$ cat src/rtl/decode_issue.sv
// Decode/issue stage: decodes RV32I OP, OP-IMM and LUI into an op/in1/in2 triple for exec,
// with a busy-register scoreboard against RAW hazards and a one-entry registered output.
module decode_issue (
    input  logic        clk,
    input  logic        rst,
    input  logic        in_valid,
    output logic        in_ready,
    input  logic [31:0] instr,
    output logic [4:0]  rs1_addr,
    output logic [4:0]  rs2_addr,
    input  logic [31:0] rs1_data,
    input  logic [31:0] rs2_data,
    input  logic        wb_valid,
    input  logic [4:0]  wb_rd,
    output logic        out_valid,
    input  logic        out_ready,
    output logic [5:0]  op,
    output logic [31:0] in1,
    output logic [31:0] in2,
    output logic [4:0]  rd,
    output logic        illegal
);

    localparam logic [5:0] OP_ADD  = 6'd0;
    localparam logic [5:0] OP_SUB  = 6'd1;
    localparam logic [5:0] OP_SLL  = 6'd2;
    localparam logic [5:0] OP_SLT  = 6'd3;
    localparam logic [5:0] OP_SLTU = 6'd4;
    localparam logic [5:0] OP_XOR  = 6'd5;
    localparam logic [5:0] OP_SRL  = 6'd6;
    localparam logic [5:0] OP_SRA  = 6'd7;
    localparam logic [5:0] OP_OR   = 6'd8;
    localparam logic [5:0] OP_AND  = 6'd9;

    localparam logic [6:0] OPC_OP    = 7'b0110011;
    localparam logic [6:0] OPC_OPIMM = 7'b0010011;
    localparam logic [6:0] OPC_LUI   = 7'b0110111;
    localparam logic [6:0] F7_ZERO   = 7'b0000000;
    localparam logic [6:0] F7_ALT    = 7'b0100000;

    typedef enum logic {EMPTY = 1'b0, FULL = 1'b1} state_t;

    state_t      state, state_next;
    logic [6:0]  opcode, funct7;
    logic [2:0]  funct3;
    logic [4:0]  dst;
    logic        legal, use_rs1, use_rs2, hazard, accept;
    logic [5:0]  dec_op;
    logic [31:0] dec_in1, dec_in2;
    logic [31:0] busy, busy_next;

    assign opcode   = instr[6:0];
    assign dst      = instr[11:7];
    assign funct3   = instr[14:12];
    assign funct7   = instr[31:25];
    assign rs1_addr = instr[19:15];
    assign rs2_addr = instr[24:20];

    // alt selects SUB for funct3 000 and SRA for funct3 101
    function automatic logic [5:0] alu_op(input logic [2:0] f3, input logic alt);
        case (f3)
            3'b000:  alu_op = alt ? OP_SUB : OP_ADD;
            3'b001:  alu_op = OP_SLL;
            3'b010:  alu_op = OP_SLT;
            3'b011:  alu_op = OP_SLTU;
            3'b100:  alu_op = OP_XOR;
            3'b101:  alu_op = alt ? OP_SRA : OP_SRL;
            3'b110:  alu_op = OP_OR;
            default: alu_op = OP_AND;
        endcase
    endfunction

    // Anything not recognised falls through to the bubble values (ADD, 0, 0)
    always_comb begin
        legal   = 1'b0;
        use_rs1 = 1'b0;
        use_rs2 = 1'b0;
        dec_op  = OP_ADD;
        dec_in1 = '0;
        dec_in2 = '0;
        case (opcode)
            OPC_OP: begin
                if (funct7 == F7_ZERO ||
                    (funct7 == F7_ALT && (funct3 == 3'b000 || funct3 == 3'b101))) begin
                    legal   = 1'b1;
                    use_rs1 = 1'b1;
                    use_rs2 = 1'b1;
                    dec_op  = alu_op(funct3, funct7[5]);
                    dec_in1 = rs1_data;
                    dec_in2 = rs2_data;
                end
            end
            OPC_OPIMM: begin
                if (funct3 == 3'b001 || funct3 == 3'b101) begin
                    if (funct7 == F7_ZERO || (funct7 == F7_ALT && funct3 == 3'b101)) begin
                        legal   = 1'b1;
                        use_rs1 = 1'b1;
                        dec_op  = alu_op(funct3, funct7[5]);
                        dec_in1 = rs1_data;
                        dec_in2 = {27'd0, instr[24:20]};
                    end
                end else begin
                    legal   = 1'b1;
                    use_rs1 = 1'b1;
                    dec_op  = alu_op(funct3, 1'b0);
                    dec_in1 = rs1_data;
                    dec_in2 = {{20{instr[31]}}, instr[31:20]};
                end
            end
            OPC_LUI: begin
                legal   = 1'b1;
                dec_in2 = {instr[31:12], 12'd0};
            end
            default: ;
        endcase
    end

    // Illegal instructions never stall, so the hazard is qualified by legality
    assign hazard    = legal && ((use_rs1 && busy[rs1_addr]) || (use_rs2 && busy[rs2_addr]));
    assign out_valid = (state == FULL);
    assign in_ready  = (!out_valid || out_ready) && !(in_valid && hazard);
    assign accept    = in_valid && in_ready;

    // Set is applied after clear so a same-index set wins
    always_comb begin
        busy_next = busy;
        if (wb_valid)
            busy_next[wb_rd] = 1'b0;
        if (accept && legal && dst != 5'd0)
            busy_next[dst] = 1'b1;
        busy_next[0] = 1'b0;
    end

    always_comb begin
        state_next = state;
        case (state)
            EMPTY:   if (accept) state_next = FULL;
            FULL:    if (out_ready && !accept) state_next = EMPTY;
            default: state_next = EMPTY;
        endcase
    end

    always_ff @(posedge clk or posedge rst) begin
        if (rst) begin
            state <= EMPTY;
            busy  <= '0;
        end else begin
            state <= state_next;
            busy  <= busy_next;
        end
    end

    always_ff @(posedge clk or posedge rst) begin
        if (rst) begin
            op      <= 6'd0;
            in1     <= '0;
            in2     <= '0;
            rd      <= '0;
            illegal <= 1'b0;
        end else if (accept) begin
            op      <= dec_op;
            in1     <= dec_in1;
            in2     <= dec_in2;
            rd      <= legal ? dst : 5'd0;
            illegal <= !legal;
        end
    end

endmodule

$ cat config.mk
export PLATFORM = asap7
export DESIGN_NAME = decode_issue
export DESIGN_NICKNAME = d
export VERILOG_FILES = /design/src/rtl/decode_issue.sv
export SDC_FILE = /design/constraint.sdc
export NUM_CORES = 1
export LEC_CHECK = 0
export BUFFER_PORTS_ARGS = -buffer_cell BUFx4_ASAP7_75t_R
export CAP_MARGIN = 40
export CELL_PAD_IN_SITES_DETAIL_PLACEMENT = 0
export CELL_PAD_IN_SITES_GLOBAL_PLACEMENT = 1
export CORE_MARGIN = 1
export CORE_UTILIZATION = 42
export CORNER = TC
export CTS_CLUSTER_DIAMETER = 30
export CTS_CLUSTER_SIZE = 24
export DETAILED_ROUTE_END_ITERATION = 10
export PLACE_DENSITY_LB_ADDON = 0.1
export SLEW_MARGIN = 10
export SYNTH_ARGS = -nofsm -noshare
export SYNTH_HDL_FRONTEND = slang
export SYNTH_SLANG_ARGS = --single-unit
$ cat constraint.sdc
# times in ps, capacitances in fF
create_clock -name clk -period 385 [get_ports clk]
set_input_delay 19.25 -clock clk [delete_from_list [all_inputs] [get_ports clk]]
set_output_delay 19.25 -clock clk [all_outputs]
set_load 0.5 [all_outputs]
==> results.sh, run 1 <==
export IMPL_seqPwrFrac_pct=41.6
export IMPL_ant_nets=0
export IMPL_cp_max_fo=26
export IMPL_core_area_um2=217
export IMPL_setup_viol=0
export IMPL_synth_area_per_cell_um2=0.134
export IMPL_start_util_pct=43.2
export IMPL_gp_congestion=0.551
export IMPL_arrival_ps=432
export IMPL_slew_violations=0
export IMPL_postRouteWirelength_um=2530
export IMPL_grt_pass1_vias=7906
export IMPL_synth_top_area_share_pct=43.0
export IMPL_netlist_area_um2=93.5
export IMPL_vias=8096
export IMPL_cp_start_kind="register"
export IMPL_worst_slack_ps=4.60
export IMPL_n_antenna_cell=0
export IMPL_peakVddDrop_v=0.00265
export IMPL_hold_viol=0
export IMPL_p_sw_share_pct=35.4
export IMPL_cp_data_required_time_ps=437
export IMPL_synth_xor_area_share_pct=0.171
export IMPL_areaGrowthSynthToFinish_pct=37.2
export IMPL_via_per_inst=6.83
export IMPL_dr_pass1_iters=4
export IMPL_fmax_mhz=2630
export IMPL_busiest_layer="M3"
export IMPL_pre_cts_ws_ps=15.2
export IMPL_p_leak_nw=98.5
export IMPL_fill_cells=1185
export IMPL_synthSimpleGateAreaFrac_pct=15.1
export IMPL_io_buffers=191
export IMPL_p_comb_share_pct=33.7
export IMPL_synth_comb_area_leader="compound AO/OA/AOI/OAI gates"
export IMPL_m2_length_um=851
export IMPL_synth_compound_area_share_pct=29.7
export IMPL_period_needed_ps=380
export IMPL_ys_types=34
export IMPL_m3_usage_pct=23.2
export IMPL_yosys_area_top_type="DFFASRHQNx1"
export IMPL_fin_crit_sh_pct=98.8
export IMPL_first_iter_violations=228
export IMPL_max_slew_margin_pct=42.1
export IMPL_drive_gt1_share_pct=40.6
export IMPL_cp_end_kind="register"
export IMPL_htreeDepth=3
export IMPL_p_clk_share_pct=24.6
export IMPL_cts_tree="built"
export IMPL_cellPowerDensity_mw_per_mm2=5890
export IMPL_dp_hpwl_um=1860
export IMPL_synth_fa_ha_area_share_pct=0
export IMPL_grt_total_usage_pct=10.7
export IMPL_fin_skew_ps=5.87
export IMPL_wl_m4_um=254
export IMPL_clk_latency_ps=69
export IMPL_cts_path_max_buffers=2
export IMPL_layout_nets=1179
export IMPL_std_cell_rows=54
export IMPL_drv_cap=0
export IMPL_wire_per_inst_um=2.14
export IMPL_syn_inst=698
export IMPL_die_y_um=16.9
export IMPL_dpl_cell_count=1050
export IMPL_grt_first_pass_wirelength_um=3930
export IMPL_grt_overflow=0
export IMPL_yosysWarnings=1
export IMPL_rsz0062_at_grt="true"
export IMPL_synthTopCellsByArea="DFFASRHQNx1, AOI21x1, INVx1"
export IMPL_io_pins=194
export IMPL_path_class="register to register"
export IMPL_m2_usage_pct=22.6
export IMPL_use_m4_pct=2.65
export IMPL_die_x_um=16.9
export IMPL_cts_buffers=9
export IMPL_cts_root_buffer="BUFx4"
export IMPL_status="completed"
export IMPL_internal_power_w=0.000487
export IMPL_ys_ff_latch=106
export IMPL_worst_pin_slew_ps=185
export IMPL_clk_pin_slew_ps=33
export IMPL_mostFrequentLayoutCell="BUFx4"
export IMPL_die_area_um2=286
export IMPL_seq_area_frac_synth_pct=43.0
export IMPL_fin_cells=1186
export IMPL_layout_common_cells="BUFx4, INVx1, BUFx2"
export IMPL_cts_sinks=106
export IMPL_dr_wl_m3_um=1300
export IMPL_hold_class="primary input to register"
export IMPL_switching_power_w=0.000268
export IMPL_grt_max_degree=55
export IMPL_drc_errors=0
-- registers in the layout, summed over array words and instances (netlist names) --
register,count
rd,5
in2,32
illegal,1
in1,32
op,4
busy,31
out_valid,1
-- worst max-delay path: stages, from the launching register on --
cell and delay, ps:
DFFASRHQNx1 76, AND2x2 31, AO21x1 23, AOI221x1 17, AOI221x1 26, OR3x1 32, OA211x2 41, BUFx3 25
NAND2x2 16, BUFx10 36, OA21x2 30
-- stage by stage --
stage	total power, W	area (um^2)	utilization, %	TNS (ps)	hold slack, ps
finish	0.000755	128	59.3	0	3.57
global route	0.000783	128	59.3	-30.5	1.03
floorplan	0.000472	98.2	-	0	29.3
global placement	0.000547	117	54.0	0	53.6
detailed placement	0.000549	117	54.0	0	53.7
CTS	0.000756	128	59.1	0	0.814
-- layout make-up --
class	count	area, um^2	share of cell area (%)
Multi-Input combinational cell	393	42.1	32.8
Clock buffer	10	1.12	0.875
Inverter	130	5.72	4.45
Tap cell	108	3.15	2.45
Tie cell	108	4.72	3.68
Sequential cell	106	40.2	31.3
Clock inverter	6	1.09	0.852
Timing Repair Buffer	325	30.3	23.6
-- final timing paths --
| check | start | endpoint | slack, ps | depth (start not counted) |
|---|---|---|---|---|
| setup reg to reg | busy[27] | in2[18] | 5 | 10 |
| min in group asynchronous | rst | in1[12] | 17 | 4 |
| hold reg to reg | in2[29] | in2[29] | 56 | 1 |
| setup / recovery | busy[27] | in2[18] | 5 | 10 |
| max in group asynchronous | rst | rd[4] | 259 | 5 |
| hold / removal | instr[24] | in2[4] | 4 | 4 |
-- synth_stat cells (all sizes together) --
| master | n |
|---|---|
| INV | 130 |
| XOR2 | 1 |
| AO221 | 21 |
| AO32 | 33 |
| AOI22 | 12 |
| AO21 | 57 |
| BUF | 67 |
| TIEHI | 1 |
| AND4 | 5 |
| NOR2 | 9 |
| OR4 | 2 |
| AND5 | 6 |
| AOI221 | 8 |
| OR2 | 4 |
| AOI21 | 58 |
| OA31 | 1 |
| OR3 | 14 |
| AND3 | 52 |
| NAND2 | 27 |
| OA211 | 21 |
| AO22 | 6 |
| TIELO | 1 |
| OAI21 | 3 |
| OA21 | 15 |
| AOI211 | 1 |
| DFFASRHQN | 106 |
| AND2 | 37 |
-- cells by family (layout without fill, tap and decap cells) --
group	after synthesis	count (layout)
buf+inv	197	471
xor+xnor	1	1
other cells	2	108
simple gates	156	156
compound gates	236	236
flops	106	106
-- per-layer routing --
layer	vias up	part of all wire (%)
M1	3039	-
M4	132	10
M7	-	0
M6	0	0
M5	4	5.1
M2	4361	34
M3	560	51
-- timing repair --
action                                 CTS  global route
pin swaps                                2             4
setup endpoints to repair                1            22
resized for setup                        2             3
hold buffers                           107             3
endpoints found under the hold margin  119             4
cloned                                   1             0
setup buffers                            8             1
-- power by group through the flow --
stage | Clock [W] | Sequential (W) | Combinational, W
after global placement | 0 | 0.000323 | 0.000224
after global routing | 0.000198 | 0.000317 | 0.000267
after detailed placement | 0 | 0.000324 | 0.000225
final | 0.000186 | 0.000315 | 0.000255
after CTS | 0.000189 | 0.000315 | 0.000252
after floorplan | 0 | 0.000318 | 0.000155
Power figures use the tool's default switching activity.
==> inputs of run 2 (changes only) <==
Settings changed: CORE_UTILIZATION 42 to 38.
Clock period 385 ps to 330 ps, I/O delays scaled along.
==> results.sh, run 2 (synthesis gave the netlist of run 1 again) <==
export IMPL_status="complete, but fails checks"
export IMPL_violations="negative setup slack"
export IMPL_drv_cap=0
export IMPL_drc_errors=0
export IMPL_cts_tree="built"
export IMPL_worst_slack_ps=-47.0
export IMPL_stdcell_area_um2=139
export IMPL_arrival_ps=430
export IMPL_rsz0062_at_grt="true"
export IMPL_rr_startpoint="busy[5]"
export IMPL_ant_nets=0
export IMPL_setup_tns_ps=-3824
export IMPL_hold_viol=0
export IMPL_mostFrequentLayoutCell="BUFx4"
export IMPL_critPathLaunch="busy[5]"
export IMPL_p_leak_nw=114
export IMPL_via_per_inst=6.72
export IMPL_cp_start_kind="register"
export IMPL_cp_data_required_time_ps=383
export IMPL_die_x_um=17.7
export IMPL_layout_nets=1275
export IMPL_slew_violations=0
export IMPL_cts_path_max_buffers=2
export IMPL_rrSetupSlack_ps=-47
export IMPL_die_area_um2=313
export IMPL_fmax_mhz=2650
export IMPL_m3_usage_pct=22.6
export IMPL_hold_class="primary input to register"
export IMPL_cellPowerDensity_mw_per_mm2=6940
export IMPL_std_cell_rows=57
export IMPL_dpl_cell_count=1119
export IMPL_n_antenna_cell=0
export IMPL_drive_gt1_share_pct=45.7
export IMPL_grt_pass1_vias=8099
export IMPL_totalPowerFinal_w=0.000962
export IMPL_path_class="register to register"
export IMPL_peakVddDrop_v=0.00272
export IMPL_dp_hpwl_um=2030
export IMPL_pre_cts_ws_ps=-23.1
export IMPL_fin_skew_ps=6.11
export IMPL_reg2reg_depth=10
export IMPL_dr_pass1_iters=4
export IMPL_fin_crit_sh_pct=114
export IMPL_grt_total_usage_pct=10.6
export IMPL_io_pins=194
export IMPL_use_m4_pct=2.39
export IMPL_largestRegisters="in1: 32 flops, in2: 32 flops, busy: 31 flops"
export IMPL_start_util_pct=38.8
export IMPL_setup_viol=107
export IMPL_fin_cells=1288
export IMPL_period_needed_ps=377
export IMPL_cp_max_fo=8
export IMPL_cts_buffers=9
export IMPL_first_iter_violations=183
export IMPL_wire_per_inst_um=2.23
export IMPL_m2_usage_pct=23.1
export IMPL_cp_end_kind="register"
export IMPL_cts_sinks=106
export IMPL_dpl_cell_area_um2=123
export IMPL_wl_m4_um=222
export IMPL_htreeDepth=3
export IMPL_gp_congestion=0.564
export IMPL_grt_first_pass_wirelength_um=4270
export IMPL_core_area_um2=241
export IMPL_clk_latency_ps=71
export IMPL_worst_pin_slew_ps=129
export IMPL_grt_max_degree=44
export IMPL_layout_common_cells="BUFx4, BUFx2, INVx1"
export IMPL_m2_length_um=1030
export IMPL_grt_overflow=0
export IMPL_r2r_end="in2[31]"
export IMPL_max_slew_margin_pct=59.8
export IMPL_vias=8651
export IMPL_postRouteWirelength_um=2870
export IMPL_endpoint="in2[31]"
export IMPL_die_y_um=17.7
export IMPL_clk_pin_slew_ps=34
export IMPL_cts_root_buffer="BUFx4"
export IMPL_dr_wl_m3_um=1470
export IMPL_areaGrowthSynthToFinish_pct=48.2
export IMPL_io_buffers=191
export IMPL_busiest_layer="M2"
[run 2: cell count changes in the layout (fill, tap and decap cells not counted), sizes merged]
cell and delta:
BUF +96, CKINVDC -2, NAND2 +1, INV +1
[run 2: final cells by class]
type / instances / area, um^2
clock buffers: 11 / 1.33
clock inverters: 5 / 0.627
tie cells: 108 / 4.72
flip-flops and latches: 106 / 40.2
inverters: 130 / 5.72
well taps: 114 / 3.32
multi-input cells: 394 / 42.5
fillers: 1309 / 102
repair buffers: 420 / 40.2
[run 2: metal layers]
layer	vias up	part of all wire (%)
M7	-	0
M6	0	0
M5	2	5.0
M4	140	7.7
M3	539	51
M2	4738	36
M1	3232	-
[run 2: worst min-delay path by stage]
stage / start / slack [ps] / depth (start not counted) / end
floorplan: rs1_data[20] / 27 / 1 / in1[20]
global placement: rst / 50 / 2 / in1[25]
detailed placement: rs1_data[16] / 51 / 2 / in1[16]
CTS: rs1_data[31] / 0.1 / 4 / in1[31]
global route: rs1_data[15] / 0.03 / 4 / in1[15]
finish: rs1_data[15] / 5 / 4 / in1[15]
[run 2: stage by stage]
stage / hold slack (ps) / util, %
after global routing: 0.0322 / 57.5
after CTS: 0.141 / 55.9
after floorplan: 26.6 / -
after detailed placement: 51.1 / 51.1
after global placement: 50.5 / 51.1
final: 4.65 / 57.5
[run 2: timing repair]
item,CTS,global route
setup buffers,6,3
hold buffers,106,24
resized for setup,20,31
setup endpoints to repair,97,107
hold endpoints to repair,106,27
cloned,6,8
pin swaps,34,54
[run 2: power by group]
part / switching (W) / internal [W] / total (W)
registers: 0.0000350 / 0.000327 / 0.000362
clock network: 0.000147 / 0.0000871 / 0.000234
logic: 0.000153 / 0.000214 / 0.000366
[run 2: critical path, stage by stage (launching register included)]
cell	delay, ps
DFFASRHQNx1	78
NAND2x1	17
OA211x2	31
OA31x2	27
AOI221x1	18
OR3x1	32
OA211x2	45
BUFx6f	24
NAND2x2	28
BUFx6f	33
OA21x2	25
==> inputs of run 3 (changes only) <==
Settings changed: CORE_UTILIZATION 38 to 46.
Clock period 330 ps to 489 ps, I/O delays scaled along.
==> results.sh, run 3 (synthesis gave the netlist of run 1 again) <==
export IMPL_vias=7874
export IMPL_min_path_cells=3
export IMPL_r2r_end="in2[17]"
export IMPL_cp_top_family="compound AO/OA/AOI/OAI gates"
export IMPL_clk_pin_slew_ps=32
export IMPL_cts_path_max_buffers=2
export IMPL_cts_repair_resized=0
export IMPL_fill_cells=1057
export IMPL_internal_power_w=0.000364
export IMPL_setup_tns_ps=0
export IMPL_die_y_um=16.3
export IMPL_largestRegisters="in1: 32 flops, in2: 32 flops, busy: 31 flops"
export IMPL_status="completed"
export IMPL_seqPwrFrac_pct=43.9
export IMPL_crit_slowest_cell="DFFASRHQNx1"
export IMPL_cp_data_required_time_ps=465
export IMPL_rrSetupSlack_ps=85
export IMPL_path_buf_inv=2
export IMPL_path_common_cell="OA211x2"
export IMPL_cp_start_kind="register"
export IMPL_worst_pin_slew_ps=160
export IMPL_areaGrowthSynthToFinish_pct=31.3
export IMPL_ant_nets=0
export IMPL_timing_critical_path_cells="NAND2x1 -> OA211x2 -> OA31x2 -> AOI221x1 -> OR3x1 -> OA211x2 -> BUFx3 -> BUFx4"
export IMPL_gp_congestion=0.583
export IMPL_layout_nets=1123
export IMPL_wl_m4_um=215
export IMPL_p_clk_share_pct=23.1
export IMPL_hold_class="primary input to register"
export IMPL_die_area_um2=264
export IMPL_dr_pass1_iters=4
export IMPL_cellPowerDensity_mw_per_mm2=4600
export IMPL_p_leak_nw=91.5
export IMPL_layout_common_cells="BUFx4, INVx1, DFFASRHQNx1, TIEHIx1, BUFx2"
export IMPL_n_antenna_cell=0
export IMPL_io_pins=194
export IMPL_clk_latency_ps=68
export IMPL_mostFrequentLayoutCell="BUFx4"
export IMPL_totalPowerFinal_w=0.000565
export IMPL_dp_hpwl_um=1860
export IMPL_postRouteWirelength_um=2470
export IMPL_slowest_delay_ps=78
export IMPL_fin_crit_sh_pct=90.5
export IMPL_io_buffers=191
export IMPL_switching_power_w=0.000201
export IMPL_cp_end_kind="output port"
export IMPL_path_class="register to output port"
export IMPL_cts_root_buffer="BUFx4"
export IMPL_m2_length_um=829
export IMPL_cp_max_fo=35
export IMPL_cts_buffers=9
export IMPL_rr_startpoint="busy[5]"
export IMPL_crit_cells=8
export IMPL_cts_sinks=106
export IMPL_cts_hold_buffers=63
export IMPL_die_x_um=16.3
export IMPL_htreeDepth=3
export IMPL_setup_viol=0
export IMPL_drv_cap=0
export IMPL_start_util_pct=46.9
export IMPL_std_cell_rows=52
export IMPL_final_core_util_pct=61.6
export IMPL_slew_violations=0
export IMPL_arrival_ps=418
export IMPL_grt_overflow=0
export IMPL_min_to="rd[3]"
export IMPL_cts_setup_buffers=0
export IMPL_peakVddDrop_v=0.00174
export IMPL_grt_first_pass_wirelength_um=3790
export IMPL_p_comb_share_pct=33.0
export IMPL_drive_gt1_share_pct=37.3
export IMPL_period_needed_ps=442
export IMPL_fin_skew_ps=5.92
export IMPL_grt_total_usage_pct=11.2
export IMPL_rsz0062_at_grt="false"
export IMPL_core_area_um2=199
export IMPL_first_iter_violations=267
export IMPL_wire_per_inst_um=2.19
export IMPL_via_per_inst=7.00
export IMPL_grt_pass1_vias=7424
export IMPL_grt_max_degree=59
export IMPL_min_from="instr[10]"
export IMPL_p_sw_share_pct=35.6
export IMPL_reg2reg_depth=9
export IMPL_cts_tree="built"
export IMPL_hold_viol=0
export IMPL_max_slew_margin_pct=50.1
export IMPL_fmax_mhz=2260
export IMPL_drc_errors=0
export IMPL_dr_wl_m3_um=1300
## run 3: tightest hold or removal path, cell delays in order
cell and delay [ps]:
BUFx2 15, BUFx4 30, AO22x2 22
## run 3: area by class of cell
type / count / area [um^2] / share of cell area, %
Tie cell: 108 / 4.72 / 3.84
Clock inverter: 5 / 0.685 / 0.558
Inverter: 130 / 5.72 / 4.65
Sequential cell: 106 / 40.2 / 32.7
Timing Repair Buffer: 269 / 25.4 / 20.7
Tap cell: 104 / 3.03 / 2.47
Clock buffer: 10 / 0.991 / 0.807
Multi-Input combinational cell: 393 / 42.1 / 34.3
## run 3: how the worst max path moves through the flow
stage              start        to
3_5_place_dp   instr[26]     rd[0]
5_1_grt          busy[5]  in_ready
6_report         busy[5]  in_ready
3_3_place_gp   instr[26]     rd[3]
4_1_cts          busy[5]  in_ready
2_1_floorplan   instr[3]    in1[0]
## run 3: per-layer routing
metal,share of wire (%),global-route usage [%],vias up
M1,-,-,2926
M2,34,23.4,4258
M3,53,24.5,553
M4,8.7,2.38,137
M5,5.1,3.78,0
M6,0,0,0
M7,0,0,-
## run 3: power by group through the flow
stage | Clock [W] | Sequential [W] | Combinational (W)
2_1_floorplan | 0 | 0.000250 | 0.000122
3_3_place_gp | 0 | 0.000254 | 0.000175
3_5_place_dp | 0 | 0.000255 | 0.000177
4_1_cts | 0.000132 | 0.000248 | 0.000185
5_1_grt | 0.000138 | 0.000250 | 0.000196
6_report | 0.000131 | 0.000248 | 0.000187
## run 3: metrics by stage
step / std cells / setup slack, ps / area, um^2 / hold slack (ps)
after CTS: 1116 / 49.0 / 122 / 0.384
after floorplan: 804 / 135 / 98.2 / 34.5
after detailed placement: 1038 / 68.5 / 116 / 58.1
final: 1125 / 46.6 / 123 / 3.17
after global placement: 1038 / 74.4 / 116 / 57.8
after global routing: 1125 / 35.3 / 123 / 0.164
